This run uses the IHP SG13G2 PDK with a modified .lib file. The gates' delay, capacitance and power values were changed, so the results differ from those of the original IHP SG13G2. The other PDK files (.lef, .gds, wire RC) are unchanged.

### src/rtl/alu_accum_seq.sv
// Sequential accumulator ALU: WIDTH-bit accumulator combined with a latched operand
// under an OFF/READY/RUN/ERROR state machine. MUL is an iterative shift-add over WIDTH cycles.
module alu_accum_seq #(
  parameter int WIDTH = 8
) (
  input  logic             clk,
  input  logic             rst,
  input  logic             on_i,
  input  logic             load_i,
  input  logic             start_i,
  input  logic [2:0]       op_i,
  input  logic [WIDTH-1:0] a_i,
  input  logic [WIDTH-1:0] b_i,
  output logic [WIDTH-1:0] acc_o,
  output logic             busy_o,
  output logic             done_o,
  output logic             ovf_o,
  output logic [1:0]       state_o
);

  typedef enum logic [1:0] {
    S_OFF   = 2'b00,
    S_READY = 2'b01,
    S_RUN   = 2'b10,
    S_ERROR = 2'b11
  } state_t;

  localparam logic [2:0] OP_AND = 3'b000;
  localparam logic [2:0] OP_OR  = 3'b001;
  localparam logic [2:0] OP_XOR = 3'b010;
  localparam logic [2:0] OP_NOT = 3'b011;
  localparam logic [2:0] OP_ADD = 3'b100;
  localparam logic [2:0] OP_SUB = 3'b101;
  localparam logic [2:0] OP_MUL = 3'b110;
  localparam logic [2:0] OP_CLR = 3'b111;

  localparam int            CW   = $clog2(WIDTH + 1);
  localparam logic [CW-1:0] LAST = CW'(WIDTH - 1);

  state_t             state_q;
  logic [WIDTH-1:0]   acc_q;
  logic [2:0]         op_q;
  logic [WIDTH-1:0]   opnd_q;
  logic [2*WIDTH-1:0] prod_q;
  logic [CW-1:0]      cnt_q;
  logic               done_q;
  logic               ovf_q;

  logic [2*WIDTH-1:0] partial;
  logic [2*WIDTH-1:0] prod_d;
  logic [WIDTH:0]     add_w;
  logic [WIDTH:0]     sub_w;
  logic [WIDTH-1:0]   result;
  logic               res_ovf;
  logic               finish;

  // opnd_q doubles as the multiplier shift register; acc_q is the multiplicand and holds during RUN.
  always_comb begin
    partial = '0;
    if (opnd_q[0]) partial = {{WIDTH{1'b0}}, acc_q} << cnt_q;
    prod_d  = prod_q + partial;
    add_w   = {1'b0, acc_q} + {1'b0, opnd_q};
    sub_w   = {1'b0, acc_q} - {1'b0, opnd_q};
    result  = '0;
    res_ovf = 1'b0;
    finish  = 1'b1;
    case (op_q)
      OP_AND: result = acc_q & opnd_q;
      OP_OR:  result = acc_q | opnd_q;
      OP_XOR: result = acc_q ^ opnd_q;
      OP_NOT: result = ~acc_q;
      OP_ADD: begin
        result  = add_w[WIDTH-1:0];
        res_ovf = add_w[WIDTH];
      end
      OP_SUB: begin
        result  = sub_w[WIDTH-1:0];
        res_ovf = sub_w[WIDTH];
      end
      OP_MUL: begin
        result  = prod_d[WIDTH-1:0];
        res_ovf = |prod_d[2*WIDTH-1:WIDTH];
        finish  = (cnt_q == LAST);
      end
      OP_CLR: result = '0;
      default: result = '0;
    endcase
  end

  always_ff @(posedge clk or posedge rst) begin
    if (rst) begin
      state_q <= S_OFF;
      acc_q   <= '0;
      op_q    <= OP_AND;
      opnd_q  <= '0;
      prod_q  <= '0;
      cnt_q   <= '0;
      done_q  <= 1'b0;
      ovf_q   <= 1'b0;
    end else begin
      done_q <= 1'b0;
      if (!on_i) begin
        state_q <= S_OFF;
      end else begin
        case (state_q)
          S_OFF: state_q <= S_READY;
          S_READY: begin
            if (load_i) begin
              acc_q <= a_i;
              ovf_q <= 1'b0;
            end else if (start_i) begin
              op_q    <= op_i;
              opnd_q  <= b_i;
              prod_q  <= '0;
              cnt_q   <= '0;
              ovf_q   <= 1'b0;
              state_q <= S_RUN;
            end
          end
          S_RUN: begin
            if (finish) begin
              acc_q  <= result;
              done_q <= 1'b1;
              if (res_ovf) begin
                ovf_q   <= 1'b1;
                state_q <= S_ERROR;
              end else begin
                state_q <= S_READY;
              end
            end else begin
              prod_q <= prod_d;
              opnd_q <= opnd_q >> 1;
              cnt_q  <= cnt_q + CW'(1);
            end
          end
          S_ERROR: state_q <= S_READY;
          default: state_q <= S_OFF;
        endcase
      end
    end
  end

  assign acc_o   = acc_q;
  assign busy_o  = (state_q == S_RUN);
  assign done_o  = done_q;
  assign ovf_o   = ovf_q;
  assign state_o = state_q;

endmodule

### config.mk
export PLATFORM = ihp-sg13g2
export DESIGN_NAME = alu_accum_seq
export DESIGN_NICKNAME = d
export VERILOG_FILES = /design/src/rtl/alu_accum_seq.sv
export SDC_FILE = /design/constraint.sdc
export NUM_CORES = 1
export LEC_CHECK = 0
export ABC_AREA = 1
export BUFFER_PORTS_ARGS = -buffer_cell sg13g2_buf_2
export CAP_MARGIN = 20
export CORE_MARGIN = 20
export CORE_UTILIZATION = 50
export DETAILED_ROUTE_END_ITERATION = 8
export GPL_ROUTABILITY_DRIVEN = 0
export LIB_FILES = /design/modified/sg13g2_stdcell_typ_1p20V_25C.lib
export PLACE_DENSITY_LB_ADDON = 0.25
export SLEW_MARGIN = 25
export SYNTH_ARGS = -nofsm -noshare
export SYNTH_HDL_FRONTEND = slang
export SYNTH_SLANG_ARGS = --single-unit
### constraint.sdc
create_clock -name clk -period 2.85 [get_ports clk]
set_input_delay 0.57 -clock clk [delete_from_list [all_inputs] [get_ports clk]]
set_output_delay 0.57 -clock clk [all_outputs]
set_load 0.1 [all_outputs]
### ihp-sg13g2_excerpts/config.mk
# Excerpt of ihp-sg13g2/config.mk
# A value set with ?= is a default, which the design's own settings replace.
export DONT_USE_CELLS += \
sg13g2_lgcp_1 \
sg13g2_sighold \
sg13g2_slgcp_1 \
sg13g2_dfrbp_2
export MIN_ROUTING_LAYER    ?= Metal2
export MAX_ROUTING_LAYER    ?= Metal5
### ihp-sg13g2_excerpts/tech.lef
# Excerpt of ihp-sg13g2/lef/sg13g2_tech.lef
LAYER Metal1
  TYPE ROUTING ;
  DIRECTION HORIZONTAL ;
  PITCH 0.42 ;
  WIDTH 0.16 ;
END Metal1
LAYER Metal2
  TYPE ROUTING ;
  DIRECTION VERTICAL ;
  PITCH 0.48 ;
  WIDTH 0.20 ;
END Metal2
LAYER Metal3
  TYPE ROUTING ;
  DIRECTION HORIZONTAL ;
  PITCH 0.42 ;
  WIDTH 0.20 ;
END Metal3
LAYER Metal4
  TYPE ROUTING ;
  DIRECTION VERTICAL ;
  PITCH 0.48 ;
  WIDTH 0.20 ;
END Metal4
LAYER Metal5
  TYPE ROUTING ;
  DIRECTION HORIZONTAL ;
  PITCH 0.42 ;
  WIDTH 0.20 ;
END Metal5
# Excerpt of ihp-sg13g2/lef/sg13g2_stdcell.lef
SITE CoreSite
  CLASS CORE ;
  SIZE 0.48 BY 3.78 ;
END CoreSite
### ihp-sg13g2_excerpts/setRC.tcl
# Excerpt of ihp-sg13g2/setRC.tcl
# Resistance in kohm and capacitance in pF, per um of wire. Final timing uses extracted values instead.
set_layer_rc -layer Metal2 -resistance 2.53519E-03 -capacitance 1.69121E-04
set_layer_rc -layer Metal3 -resistance 1.54329E-03 -capacitance 1.82832E-04
set_layer_rc -layer Metal4 -resistance 6.31424E-04 -capacitance 1.66454E-04
set_layer_rc -layer Metal5 -resistance 6.84051E-04 -capacitance 8.57431E-05
set_wire_rc -signal -resistance 2.07259E-03 -capacitance 1.73072E-04
set_wire_rc -clock -resistance 2.48603E-03 -capacitance 1.44812E-04
### ihp-sg13g2_excerpts/modified/cells.lib
/* modified .lib: these are not the original PDK's values */
/* An excerpt, not the whole library; the values are the modified ones that the flow read. Cells:
   for some kinds of gate, the type with the most total area after synthesis of run 1. Some cells of
   the worst setup path after layout of run 1 are included. Delay tables are given for some arcs of
   that path, cut to the rows and columns near its slews and loads. Where several tables fit an
   arc's edges, the slowest sets its delay; tables that set no delay on this path are left out. The
   other tables are samples, cut to their first index points. Other cells, attributes and tables are
   omitted. */
/* /design/modified/sg13g2_stdcell_typ_1p20V_25C.lib (modified) */
library (sg13g2_stdcell_typ_1p20V_25C) {
  delay_model : table_lookup;
  capacitive_load_unit (1,pf);
  leakage_power_unit : "1pW";
  time_unit : "1ns";
  voltage_unit : "1V";
  input_threshold_pct_fall : 50;
  input_threshold_pct_rise : 50;
  nom_voltage : 1.2;
  output_threshold_pct_fall : 50;
  output_threshold_pct_rise : 50;
  slew_lower_threshold_pct_fall : 20;
  slew_lower_threshold_pct_rise : 20;
  slew_upper_threshold_pct_fall : 80;
  slew_upper_threshold_pct_rise : 80;
  power_lut_template (POWER_7x7ds1) {
    variable_1 : input_transition_time;
    variable_2 : total_output_net_capacitance;
  }
  lu_table_template (TIMING_DELAY_7x7ds1) {
    variable_1 : input_net_transition;
    variable_2 : total_output_net_capacitance;
  }
  power_lut_template (passive_POWER_7x1ds1) {
    variable_1 : input_transition_time;
  }
  cell (sg13g2_a21oi_1) {
    area : 9.072;
    cell_leakage_power : 130.504;
    pin (Y) {
      direction : "output";
      function : "!((A1*A2)+B1)";
      timing () {
        related_pin : "A1";
        timing_sense : negative_unate;
        timing_type : combinational;
        cell_rise (TIMING_DELAY_7x7ds1) {
          index_1 ("0.0186, 0.0966, 0.174");
          index_2 ("0.001, 0.0234");
          values ( \
            "0.0741181, 0.282351", \
            "0.114784, 0.333636", \
            "0.137044, 0.376754" \
          );
        }
      }
    }
    pin (A1) {
      direction : "input";
      capacitance : 0.00232072;
      rise_capacitance : 0.00229916;
      fall_capacitance : 0.00234228;
    }
    pin (A2) {
      direction : "input";
      capacitance : 0.00234811;
      rise_capacitance : 0.00238378;
      fall_capacitance : 0.00231243;
    }
    pin (B1) {
      direction : "input";
      capacitance : 0.00221628;
      rise_capacitance : 0.00227058;
      fall_capacitance : 0.002162;
    }
  }
  cell (sg13g2_and2_1) {
    area : 9.072;
    cell_leakage_power : 108.712;
    pin (X) {
      direction : "output";
      function : "(A*B)";
      timing () {
        related_pin : "A";
        timing_sense : positive_unate;
        timing_type : combinational;
        cell_rise (TIMING_DELAY_7x7ds1) {
          index_1 ("0.0186, 0.0966");
          index_2 ("0.001, 0.0234");
          values ( \
            "0.100109, 0.203974", \
            "0.148716, 0.25405" \
          );
        }
      }
    }
    pin (A) {
      direction : "input";
      capacitance : 0.00266969;
      rise_capacitance : 0.00267159;
      fall_capacitance : 0.00266778;
    }
    pin (B) {
      direction : "input";
      capacitance : 0.00266293;
      rise_capacitance : 0.00271897;
      fall_capacitance : 0.00260688;
    }
  }
  cell (sg13g2_buf_1) {
    area : 7.2576;
    cell_leakage_power : 99.2853;
    pin (X) {
      direction : "output";
      function : "A";
    }
    pin (A) {
      direction : "input";
      capacitance : 0.00205968;
      rise_capacitance : 0.00208638;
      fall_capacitance : 0.00203299;
    }
  }
  cell (sg13g2_buf_8) {
    area : 23.5872;
    pin (X) {
      direction : "output";
      function : "A";
      timing () {
        related_pin : "A";
        timing_sense : positive_unate;
        timing_type : combinational;
        cell_fall (TIMING_DELAY_7x7ds1) {
          index_1 ("0.0966, 0.174");
          index_2 ("0.001, 0.1872");
          values ( \
            "0.100198, 0.166951", \
            "0.124937, 0.193854" \
          );
        }
      }
    }
    pin (A) {
      direction : "input";
      capacitance : 0.00779486;
      rise_capacitance : 0.00792505;
      fall_capacitance : 0.00766468;
    }
  }
  cell (sg13g2_dfrbpq_1) {
    area : 48.9888;
    cell_leakage_power : 306.31;
    pin (Q) {
      direction : "output";
      function : "IQ";
    }
    pin (CLK) {
      direction : "input";
      capacitance : 0.00246502;
      rise_capacitance : 0.00264272;
      fall_capacitance : 0.00225769;
      internal_power () {
        rise_power (passive_POWER_7x1ds1) {
          index_1 ("0.0186, 0.0966, 0.174");
          values ( \
            "0.0143608, 0.0138587, 0.013893" \
          );
        }
      }
    }
    pin (D) {
      direction : "input";
      capacitance : 0.00126346;
      rise_capacitance : 0.00125448;
      fall_capacitance : 0.00127245;
    }
    pin (RESET_B) {
      direction : "input";
      capacitance : 0.00452713;
      rise_capacitance : 0.00453597;
      fall_capacitance : 0.00451976;
    }
    ff (IQ,IQN) {
      clear : "RESET_B'";
      clocked_on : "CLK";
      next_state : "D";
    }
  }
  cell (sg13g2_dfrbpq_2) {
    area : 50.8032;
    pin (Q) {
      direction : "output";
      function : "IQ";
      timing () {
        related_pin : "CLK";
        timing_sense : non_unate;
        timing_type : rising_edge;
        cell_fall (TIMING_DELAY_7x7ds1) {
          index_1 ("0.0186, 0.0966");
          index_2 ("0.001, 0.0468, 0.078");
          values ( \
            "0.300233, 0.412504, 0.47561", \
            "0.367871, 0.480013, 0.543188" \
          );
        }
      }
    }
    pin (CLK) {
      direction : "input";
      capacitance : 0.00247336;
      rise_capacitance : 0.00265137;
      fall_capacitance : 0.00226568;
    }
    pin (D) {
      direction : "input";
      capacitance : 0.00126672;
      rise_capacitance : 0.00125786;
      fall_capacitance : 0.00127558;
    }
    pin (RESET_B) {
      direction : "input";
      capacitance : 0.00456634;
      rise_capacitance : 0.00457556;
      fall_capacitance : 0.00455866;
    }
    ff (IQ,IQN) {
      clear : "RESET_B'";
      clocked_on : "CLK";
      next_state : "D";
    }
  }
  cell (sg13g2_inv_1) {
    area : 5.4432;
    cell_leakage_power : 51.0326;
    pin (Y) {
      direction : "output";
      function : "!(A)";
    }
    pin (A) {
      direction : "input";
      capacitance : 0.00206456;
      rise_capacitance : 0.00210182;
      fall_capacitance : 0.00202731;
    }
  }
  cell (sg13g2_inv_16) {
    area : 34.4736;
    pin (Y) {
      direction : "output";
      function : "!(A)";
      timing () {
        related_pin : "A";
        timing_sense : negative_unate;
        timing_type : combinational;
        cell_rise (TIMING_DELAY_7x7ds1) {
          index_1 ("0.0186, 0.0966");
          index_2 ("0.001, 0.3744, 0.624");
          values ( \
            "0.0340326, 0.158233, 0.236269", \
            "0.0597532, 0.233704, 0.314609" \
          );
        }
      }
    }
    pin (A) {
      direction : "input";
      capacitance : 0.0313492;
      rise_capacitance : 0.0319064;
      fall_capacitance : 0.030792;
    }
  }
  cell (sg13g2_mux2_1) {
    area : 18.144;
    cell_leakage_power : 189.681;
    pin (X) {
      direction : "output";
      function : "(!S*A0)+(S*A1)";
      timing () {
        related_pin : "A0";
        timing_sense : positive_unate;
        timing_type : combinational;
        cell_rise (TIMING_DELAY_7x7ds1) {
          index_1 ("0.0186, 0.0966, 0.174");
          index_2 ("0.001, 0.0234, 0.039");
          values ( \
            "0.093315, 0.176728, 0.229158", \
            "0.135262, 0.219067, 0.271612", \
            "0.163806, 0.248666, 0.30138" \
          );
        }
      }
    }
    pin (A0) {
      direction : "input";
      capacitance : 0.00278055;
      rise_capacitance : 0.00282301;
      fall_capacitance : 0.00273808;
    }
    pin (A1) {
      direction : "input";
      capacitance : 0.00288461;
      rise_capacitance : 0.0029269;
      fall_capacitance : 0.00284232;
    }
    pin (S) {
      direction : "input";
      capacitance : 0.00505031;
      rise_capacitance : 0.00509659;
      fall_capacitance : 0.00500403;
    }
  }
  cell (sg13g2_nand2_1) {
    area : 7.2576;
    cell_leakage_power : 53.6221;
    pin (Y) {
      direction : "output";
      function : "!(A*B)";
    }
    pin (A) {
      direction : "input";
      capacitance : 0.00251076;
      rise_capacitance : 0.00254705;
      fall_capacitance : 0.00247447;
    }
    pin (B) {
      direction : "input";
      capacitance : 0.00259096;
      rise_capacitance : 0.00269355;
      fall_capacitance : 0.00248837;
    }
  }
  cell (sg13g2_nand2_2) {
    area : 10.8864;
    pin (Y) {
      direction : "output";
      function : "!(A*B)";
      timing () {
        related_pin : "B";
        timing_sense : negative_unate;
        timing_type : combinational;
        cell_fall (TIMING_DELAY_7x7ds1) {
          index_1 ("0.0966, 0.174, 0.3294");
          index_2 ("0.001, 0.0468");
          values ( \
            "0.0923424, 0.273946", \
            "0.113869, 0.324742", \
            "0.140775, 0.408137" \
          );
        }
      }
    }
    pin (A) {
      direction : "input";
      capacitance : 0.00486471;
      rise_capacitance : 0.00494527;
      fall_capacitance : 0.00478416;
    }
    pin (B) {
      direction : "input";
      capacitance : 0.00497042;
      rise_capacitance : 0.00517851;
      fall_capacitance : 0.00476234;
    }
  }
  cell (sg13g2_nor2_1) {
    area : 7.2576;
    cell_leakage_power : 70.485;
    pin (Y) {
      direction : "output";
      function : "!(A+B)";
      internal_power () {
        related_pin : "B";
        rise_power (POWER_7x7ds1) {
          index_1 ("0.0186, 0.0966");
          index_2 ("0.001, 0.0234, 0.039");
          values ( \
            "0.00289849, 0.00344062, 0.00344388", \
            "0.00279025, 0.00311195, 0.00315804" \
          );
        }
      }
    }
    pin (A) {
      direction : "input";
      capacitance : 0.00228051;
      rise_capacitance : 0.00225914;
      fall_capacitance : 0.00230189;
    }
    pin (B) {
      direction : "input";
      capacitance : 0.00218929;
      rise_capacitance : 0.00224458;
      fall_capacitance : 0.00213401;
    }
  }
  cell (sg13g2_nor2_2) {
    area : 10.8864;
    pin (Y) {
      direction : "output";
      function : "!(A+B)";
      timing () {
        related_pin : "A";
        timing_sense : negative_unate;
        timing_type : combinational;
        cell_fall (TIMING_DELAY_7x7ds1) {
          index_1 ("0.0186, 0.0966, 0.174");
          index_2 ("0.001, 0.0234, 0.039");
          values ( \
            "0.0302653, 0.0650456, 0.0875402", \
            "0.0625791, 0.117716, 0.145523", \
            "0.0807538, 0.153329, 0.188266" \
          );
        }
      }
    }
    pin (A) {
      direction : "input";
      capacitance : 0.00435249;
      rise_capacitance : 0.0043182;
      fall_capacitance : 0.00438678;
    }
    pin (B) {
      direction : "input";
      capacitance : 0.00420324;
      rise_capacitance : 0.00431334;
      fall_capacitance : 0.00409313;
    }
  }
  cell (sg13g2_o21ai_1) {
    area : 9.072;
    cell_leakage_power : 107.644;
    pin (Y) {
      direction : "output";
      function : "!((A1+A2)*B1)";
      timing () {
        related_pin : "A2";
        timing_sense : negative_unate;
        timing_type : combinational;
        cell_fall (TIMING_DELAY_7x7ds1) {
          index_1 ("0.0966, 0.174, 0.3294");
          index_2 ("0.001, 0.0234");
          values ( \
            "0.0757044, 0.204177", \
            "0.0910783, 0.239159", \
            "0.109265, 0.295493" \
          );
        }
      }
      internal_power () {
        related_pin : "B1";
        rise_power (POWER_7x7ds1) {
          index_1 ("0.0186, 0.0966");
          index_2 ("0.001, 0.0234, 0.039");
          values ( \
            "0.00193328, 0.00251954, 0.00251084", \
            "0.0017582, 0.0022501, 0.00229459" \
          );
        }
      }
    }
    pin (A1) {
      direction : "input";
      capacitance : 0.0023938;
      rise_capacitance : 0.00245957;
      fall_capacitance : 0.00232803;
    }
    pin (A2) {
      direction : "input";
      capacitance : 0.00237183;
      rise_capacitance : 0.00250455;
      fall_capacitance : 0.0022391;
    }
    pin (B1) {
      direction : "input";
      capacitance : 0.00227884;
      rise_capacitance : 0.00234273;
      fall_capacitance : 0.00221494;
    }
  }
  cell (sg13g2_or2_1) {
    area : 9.072;
    cell_leakage_power : 65.4901;
    pin (X) {
      direction : "output";
      function : "(A+B)";
      timing () {
        related_pin : "A";
        timing_sense : positive_unate;
        timing_type : combinational;
        cell_rise (TIMING_DELAY_7x7ds1) {
          index_1 ("0.0186, 0.0966");
          index_2 ("0.001, 0.0234");
          values ( \
            "0.054112, 0.117447", \
            "0.0897892, 0.153627" \
          );
        }
      }
    }
    pin (A) {
      direction : "input";
      capacitance : 0.00182687;
      rise_capacitance : 0.00181988;
      fall_capacitance : 0.00183386;
    }
    pin (B) {
      direction : "input";
      capacitance : 0.00169987;
      rise_capacitance : 0.00173823;
      fall_capacitance : 0.0016615;
    }
  }
  cell (sg13g2_xnor2_1) {
    area : 14.5152;
    cell_leakage_power : 114.913;
    pin (Y) {
      direction : "output";
      function : "!(A^B)";
    }
    pin (A) {
      direction : "input";
      capacitance : 0.004385;
      rise_capacitance : 0.00441088;
      fall_capacitance : 0.00435911;
    }
    pin (B) {
      direction : "input";
      capacitance : 0.00396888;
      rise_capacitance : 0.0039855;
      fall_capacitance : 0.00395227;
    }
  }
  cell (sg13g2_xor2_1) {
    area : 14.5152;
    pin (X) {
      direction : "output";
      function : "(A^B)";
      timing () {
        related_pin : "B";
        timing_sense : positive_unate;
        timing_type : combinational;
        when : "!A";
        cell_rise (TIMING_DELAY_7x7ds1) {
          index_1 ("0.0186, 0.0966");
          index_2 ("0.001, 0.0234");
          values ( \
            "0.114534, 0.311121", \
            "0.162449, 0.362359" \
          );
        }
      }
    }
    pin (A) {
      direction : "input";
      capacitance : 0.00448131;
      rise_capacitance : 0.00453465;
      fall_capacitance : 0.00442797;
    }
    pin (B) {
      direction : "input";
      capacitance : 0.00400578;
      rise_capacitance : 0.00406908;
      fall_capacitance : 0.00394247;
    }
  }
}
(results with the modified .lib)
# Use of the excerpt's cells after synthesis of run 1
# synth_cells_by_type
lib_cell	count	total_area_um2
dfrbpq_1	43	2106.5
nor2_1	115	834.6
o21ai_1	73	662.3
nand2_1	72	522.5
inv_1	72	391.9
a21oi_1	23	208.7
nor2_2	15	163.3
buf_1	13	94.3
xnor2_1	6	87.1
xor2_1	6	87.1
nand2_2	5	54.4
inv_16	1	34.5
buf_8	1	23.6
and2_1	2	18.1
mux2_1	1	18.1
or2_1	2	18.1
types not in the excerpt (20)	140	1569.1
all cells	590	6894.3

# Slew, load and delay along the final worst setup path of run 1
# Loads are pin plus wire capacitance. Wire resistance can move a delay away from a plain table lookup.
# layout_path_start
path_type	register -> register
launch_clock_arrival_ns	0.2258
# layout_path_arcs
lib_cell	arc	edges	input_wire_delay_ns	input_slew_ns	fanout	output_load_pF	arc_delay_ns
dfrbpq_2	CLK to Q	rise to fall	0.0000	0.0437	3	0.0273	0.3864
buf_8	A to X	fall to fall	0.0001	0.0975	1	0.0350	0.1125
inv_16	A to Y	fall to rise	0.0007	0.0303	4	0.0192	0.0443
nor2_2	A to Y	rise to fall	0.0001	0.0288	2	0.0115	0.0519
nor3_2	C to Y	fall to rise	0.0002	0.0376	1	0.0086	0.1111
nor2_2	A to Y	rise to fall	0.0002	0.1150	3	0.0152	0.1042
buf_1	A to X	fall to fall	0.0003	0.0760	1	0.0079	0.0942
nor3_2	C to Y	fall to rise	0.0001	0.0349	2	0.0140	0.1413
nor2_2	A to Y	rise to fall	0.0001	0.1666	2	0.0090	0.1044
nor2b_2	B_N to Y	fall to fall	0.0001	0.0657	1	0.0054	0.1255
nor2b_2	A to Y	fall to rise	0.0000	0.0391	2	0.0083	0.0747
nor2b_2	A to Y	rise to fall	0.0001	0.0685	1	0.0047	0.0490
(+5 left out)	--	--	--	--	--	--	--
nor2b_2	A to Y	rise to fall	0.0003	0.1144	1	0.0063	0.0665
nor2b_2	A to Y	fall to rise	0.0001	0.0437	3	0.0113	0.0884
nor3_2	C to Y	rise to fall	0.0001	0.0841	1	0.0081	0.0658
nor2_2	B to Y	fall to rise	0.0001	0.0444	2	0.0108	0.0893
xor2_1	B to X	rise to rise	0.0001	0.0818	2	0.0098	0.2320
nand2_2	B to Y	rise to fall	0.0001	0.1764	1	0.0082	0.1478
nor2_2	B to Y	fall to rise	0.0001	0.0849	1	0.0091	0.0987
nand2_2	A to Y	rise to fall	0.0002	0.0814	1	0.0085	0.1027
nor2_2	A to Y	fall to rise	0.0001	0.0755	1	0.0063	0.0942
nor2b_2	A to Y	rise to fall	0.0001	0.0636	2	0.0155	0.0688
nor3_2	B to Y	fall to rise	0.0003	0.0526	1	0.0066	0.1291
o21ai_1	A2 to Y	rise to fall	0.0001	0.1036	1	0.0025	0.0856
# layout_path_end
arrival_time_ns	3.3609
required_ns	2.8585
path_slack_ns	-0.5024

(results with the modified .lib)
==> impl_metrics.json, run 1 <==
{
  "p_sw_mw": 1.32,
  "hold_viol": 0,
  "crit_path_start": "cnt_q[0]",
  "critPathArrivalTime_ns": 3.36,
  "final_cell_count_no_fill": 810,
  "ctsHoldBuffers": 0,
  "grt_pass1_vias": 4383,
  "intPower_mw": 2.61,
  "switching_share_pct": 33.5,
  "ys_types": 36,
  "avgViaCountPerCell": 5.59,
  "port_buffers": 36,
  "maxSlewHeadroom_pct": 83.6,
  "pin_count": 37,
  "synth_top_area_share_pct": 30.6,
  "layout_setup_ws_ns": -0.502,
  "first_iter_violations": 271,
  "p_comb_share_pct": 55.2,
  "worstSetupStartpointType": "register",
  "placed_cells": 763,
  "worst_pin_slew_ns": 0.410,
  "worstPathMaxFanout": 4,
  "period_minus_slack_ns": 3.35,
  "drt-pass1-iter-count": 4,
  "clockRootBuffer": "buf_4",
  "final_util_pct": 67.2,
  "slew_violations": 0,
  "cp_slowest_cell": "dfrbpq_2",
  "dr_total_vias": 4529,
  "mostFrequentLayoutCell": "buf_1",
  "synth_area_sq_mm": 0.00689,
  "layout_common_cells": "buf_1 (172), nor2_1 (90), o21ai_1 (73), nand2_1 (69), inv_1 (62)",
  "cpMostUsedCell": "nor2b_2",
  "synthesis.nets": 614,
  "min_from": "prod_q[14]",
  "clkTransAtPathRegs_ns": 0.04,
  "post_drt_wl_per_cell_um": 20.4,
  "synth_ff_type": "dfrbpq_1",
  "peakVddDrop_mv": 6.59,
  "p_leak_nw": 266,
  "antenna_found_initial": 0,
  "postSynthAreaPerCell_sq_um": 11.7,
  "hpwlAfterDp_um": 12700,
  "synth_warnings": 1,
  "skew_ns": 0.0100,
  "clockPowerShare_pct": 9.0,
  "tap_cells": 0,
  "die_area_sq_mm": 0.0248,
  "die_w_um": 157,
  "synth_cells": 590,
  "row_count": 30,
  "holdCritPathClass": "register to register",
  "critPathRequiredTime_ns": 2.86,
  "clock-sinks": 43,
  "critPathMaxStageDelay_ns": 0.39,
  "cts_max_path_buffers": 2,
  "cts_tree": "built",
  "routed_wl_um": 16500,
  "h-tree-depth": 3,
  "power_density_mw_per_mm2": 440,
  "numCtsBuffers": 9,
  "ys_seq_area_share_pct": 30.6,
  "worst_r2r_startpoint": "cnt_q[0]",
  "layout.nets": 829,
  "drc": 0,
  "diodes": 0,
  "endpoint_kind": "register",
  "track_usage_pct": 8.93,
  "synthTopCellsByArea": "dfrbpq_1 (31%), nor2_1 (12%), o21ai_1 (9.6%), nand2_1 (7.6%), inv_1 (5.7%)",
  "drive_gt1_share_pct": 23.8,
  "synth_seq_cells": 43,
  "crit_type": "register to register",
  "grt_max_degree": 9,
  "p_total_mw": 3.93,
  "fanout_violations": 0,
  "maxCapViolCount": 0,
  "ant_nets": 0,
  "p_seq_share_pct": 35.8,
  "core-area_sq_mm": 0.0133,
  "initial_utilization_pct": 51.9,
  "area_growth_pct": 29.4,
  "rsz0062_at_grt": "yes",
  "die_y_um": 157,
  "setup_violations": 5,
  "post-route-period-util_pct": 118,
  "fillers": 719,
  "status": "finished with violations",
  "grt_pass1_wl_um": 25600,
  "grt-ovfl-total": 0,
  "clock_latency_ns": 0.23,
  "violations": "negative setup slack",
  "synth_area_leader_cell": "dfrbpq_1",
  "clock.fmax_ghz": 0.298
}
-- cell usage after synthesis, drive strengths merged (2+ instances only) --
cell type  count
a21oi         24
a221oi         8
a22oi         10
and2           2
buf           17
dfrbpq        43
inv           80
nand2         77
nand2b         7
nand3          5
nand4          4
nor2         130
nor2b         41
nor3          48
nor4           4
o21ai         73
or2            2
xnor2          6
xor2           6
-- per-stage QoR --
stage | hold slack [ns] | area, sq um | setup WS [ns] | TNS [ns]
6_report | 0.513 | 8930 | -0.502 | -1.41
5_1_grt | 0.541 | 8930 | -0.733 | -2.94
4_1_cts | 0.516 | 8550 | -0.314 | -0.666
3_5_place_dp | 0.493 | 8190 | -0.385 | -0.854
3_3_place_gp | 0.489 | 8190 | -0.303 | -0.576
2_1_floorplan | 0.462 | 6910 | -0.370 | -0.856
-- path summary, 6_finish.rpt --
| check | endpoint | slack (ns) | cells past startpoint |
|---|---|---|---|
| max in group asynchronous | prod_q[2] | 1.44 | 4 |
| max reg2reg | state_o[1] | -0.50 | 28 |
| min | prod_q[14] | 0.51 | 2 |
| max | state_o[1] | -0.50 | 28 |
| min in group asynchronous | ovf_o | 0.87 | 2 |
| min reg2reg | prod_q[14] | 0.51 | 2 |
-- sequential cells by signal, indices dropped and copies added (netlist names) --
register,count
acc_o,8
op_q,3
state_o,2
cnt_q,4
opnd_q,8
done_o,1
prod_q,16
ovf_o,1
-- power by group through the flow --
stage	clock [mW]	sequential (mW)	combinational (mW)
after floorplan	0	1.62	0.980
after global placement	0	1.41	1.78
after detailed placement	0	1.41	1.82
after CTS	0.359	1.40	1.93
after global routing	0.384	1.41	2.35
final	0.355	1.40	2.17
-- repair_timing --
action / in CTS / in global routing
gates cloned: 0 / 0
setup buffers: 14 / 24
gates resized for setup: 16 / 58
setup endpoints to repair: 6 / 10
pin swaps: 4 / 22
-- worst max-delay path: cells and delay by family (launching register included) --
family          cells  cell delay (ns)
compound gates      1             0.09
xor+xnor            1             0.23
simple gates       23             2.18
flops               1             0.39
buf+inv             3             0.24
-- metal layers --
metal / vias to the layer above / wire length (um) / global-route usage, % / part of all wire, %
Metal1: 2386 / - / - / -
Metal3: 155 / 7220 / 14.5 / 44
Metal2: 1988 / 8350 / 21.7 / 51
Metal4: 0 / 922 / 0.375 / 5.6
Metal5: - / 0 / 0 / 0
-- area by class of cell --
class	count	area, sq um	area share, %
clock buffers	16	191	2.13
multi-input cells	450	4320	48.4
repair buffers	221	1750	19.7
flip-flops and latches	43	2130	23.8
inverters	80	535	6.00
-- logic make-up (layout without fill, tap and decap cells) --
logic type | count (synthesis) | after routing | share of synthesized area [%]
AND/OR/NAND/NOR | 321 | 321 | 40.4
buffers and inverters | 97 | 317 | 9.95
XOR/XNOR | 12 | 12 | 2.53
multiplexers | 1 | 1 | 0.263
AO/OA/AOI/OAI | 116 | 116 | 16.3
flip-flops | 43 | 43 | 30.6
(Power assumes the default switching activity.)
==> inputs of run 2 (changes only) <==
Settings changed: ABC_AREA 1 to not set, CTS_CLUSTER_DIAMETER set to 60.
(results with the modified .lib)
==> run 2 against run 1 <==
Effect of this change: critical endpoint unchanged; combinational power fell by 52%; the flow still finishes with violations (negative setup slack); critical path depth fell by 10; sequential power fell by 14%; register-to-register slack got worse by 0.50 ns; non-clock buffer count rose by 40; synthesized area rose by 17%; first-iteration DRC count rose by 68%; clock skew fell by 0.0023 ns.
==> impl_metrics.json, run 2 <==
{
  "crit_type": "register to register",
  "fanout_violations": 0,
  "synthTopCellsByArea": "dfrbpq_1 (26%), o21ai_1 (9.2%), nand2_1 (6.0%), a21oi_1 (5.5%), xnor2_1 (5.4%)",
  "clkTransAtPathRegs_ns": 0.05,
  "ant_nets": 0,
  "pin_count": 37,
  "pre_cts_ws_ns": -0.697,
  "ff2ff_setup_slack_ns": -1.0,
  "clock_latency_ns": 0.23,
  "ys_seq_area_share_pct": 26.0,
  "synth_ff_type": "dfrbpq_1",
  "fillers": 791,
  "largest_register": "prod_q",
  "maxSlewHeadroom_pct": 84.1,
  "maxCapViolCount": 0,
  "path_delay_family": "simple AND/OR/NAND/NOR gates",
  "grt_max_degree": 9,
  "die_area_sq_mm": 0.0280,
  "drt-metal2-wl_um": 10500,
  "stdcell_area_sq_mm": 0.0102,
  "post-route-period-util_pct": 135,
  "worstPathMaxFanout": 5,
  "largest_register_ffs": 16,
  "mostFrequentLayoutCell": "buf_1",
  "first_iter_violations": 455,
  "cp_num_buf_inv": 5,
  "placed_cells": 828,
  "diodes": 0,
  "synth_area_sq_mm": 0.00810,
  "power_density_mw_per_mm2": 256,
  "cpMostUsedCell": "a221oi_1",
  "critPathMaxStageDelay_ns": 0.37,
  "synth_seq_cells": 43,
  "final_cell_count_no_fill": 876,
  "core-area_sq_mm": 0.0153,
  "area_growth_pct": 25.4,
  "metal4_length_um": 1490,
  "synth_cells": 657,
  "layout_setup_ws_ns": -0.997,
  "critPathArrivalTime_ns": 3.88,
  "clockRootBuffer": "buf_4",
  "postSynthAreaPerCell_sq_um": 12.3,
  "grt_pass1_vias": 5276,
  "ys_types": 35,
  "track_usage_pct": 9.92,
  "die_y_um": 167,
  "yosys-top-cells-count": "o21ai_1 (82), nand2_1 (67), nor2_1 (57)",
  "post_drt_wl_per_cell_um": 24.3,
  "synth_top_area_share_pct": 26.0,
  "die_w_um": 167,
  "numCtsBuffers": 9,
  "tap_cells": 0,
  "h-tree-depth": 3,
  "row_count": 32,
  "slew_violations": 0,
  "synth_warnings": 1,
  "holdCritPathClass": "register to register",
  "place_area_sq_mm": 0.00938,
  "peakVddDrop_mv": 5.43,
  "synth.most_common_cell": "o21ai_1",
  "p_total_mw": 2.60,
  "synth_area_leader_cell": "dfrbpq_1",
  "hold_ws_ns": 0.543,
  "status": "finished with violations",
  "violations": "negative setup slack",
  "p_leak_nw": 322,
  "final_util_pct": 66.2,
  "multi_input_area_sq_mm": 0.00543,
  "initial_utilization_pct": 52.8,
  "drt-pass1-iter-count": 5,
  "routed_wl_um": 21300,
  "drive_gt1_share_pct": 15.5,
  "grt-ovfl-total": 0,
  "grt_pass1_wl_um": 33300,
  "layout_common_cells": "buf_1 (187), o21ai_1 (82), buf_2 (70), nand2_1 (64), nor2_1 (53)",
  "skew_ns": 0.00773,
  "layout.nets": 895,
  "fin_setup_tns_ns": -6.38,
  "worstSetupStartpointType": "register",
  "rsz0062_at_grt": "yes",
  "clock-sinks": 43,
  "worst_pin_slew_ns": 0.400,
  "port_buffers": 36,
  "cp_slowest_cell": "dfrbpq_2",
  "dr_total_vias": 5568,
  "wl_metal3_um": 9260,
  "path_cells": "buf_8, mux2_1, buf_1, mux2_1, a221oi_1, buf_2, o21ai_1, a221oi_1, buf_1, buf_2, nand3_1, a221oi_1, or4_1, xnor2_1, nor3_2, and4_1, nand4_1, and3_1",
  "hpwlAfterDp_um": 16300,
  "drc": 0,
  "antenna_found_initial": 0,
  "endpoint_kind": "register",
  "avgViaCountPerCell": 6.36,
  "cts_max_path_buffers": 2,
  "clock.fmax_ghz": 0.260,
  "critPathRequiredTime_ns": 2.88,
  "seq_area_sq_mm": 0.00212,
  "ctsHoldBuffers": 0,
  "cts_tree": "built",
  "setup_violations": 14,
  "hold_viol": 0,
  "synthesis.nets": 681,
  "top_layer": "Metal5",
  "period_minus_slack_ns": 3.85
}
run 2: cell count changes after synthesis, moves of 16 or more:
| cell | change |
|---|---|
| buf_1 | +30 |
| xnor2_1 | +24 |
| a21oi_1 | +26 |
| nand3_1 | +19 |
| nor2_1 | -58 |
| inv_1 | -35 |
| mux2_1 | +19 |
| or2_1 | +16 |
| and2_1 | +20 |
run 2: final cells by class:
cell class                 count  area share (%)
clock buffer                  16            1.88
inverter                      38            2.18
multi-input combinational    518            53.5
sequential                    43            20.9
timing repair buffer         261            21.5
run 2: logic make-up after synthesis:
family          count (synthesis)  share of synthesized area (%)
xor+xnor                       41                           7.35
mux                            23                           5.89
compound gates                180                           22.6
buf+inv                        96                           8.94
flops                          43                           26.0
simple gates                  274                           29.2
run 2: repair_timing:
item                       CTS  global route
gates cloned                 0             0
setup endpoints to repair   13            22
gates resized for setup     25            40
setup buffers               18            34
pin swaps                   30            37
run 2: power by group:
part	switching, mW	internal, mW	total, mW
sequential	0.0384	1.16	1.20
clock	0.155	0.210	0.365
combinational	0.510	0.528	1.04
total	0.704	1.90	2.60
run 2: path summary, 6_finish.rpt:
kind                            from         end  cells past startpoint
max in group asynchronous        rst   opnd_q[0]                      4
setup / recovery            cnt_q[0]  state_o[1]                     18
setup reg to reg            cnt_q[0]  state_o[1]                     18
hold reg to reg            prod_q[1]   prod_q[1]                      2
hold / removal             prod_q[1]   prod_q[1]                      2
min in group asynchronous        rst       ovf_o                      2
run 2: layer usage:
metal	vias to the layer above	track usage (%)
Metal1	2736	-
Metal2	2546	25.2
Metal3	284	15.4
Metal4	2	0.192
Metal5	-	0
run 2: worst min-delay path, stage by stage (launching register included):
cell and delay [ns]:
dfrbpq_1 0.33, o21ai_1 0.05, nand2_1 0.08
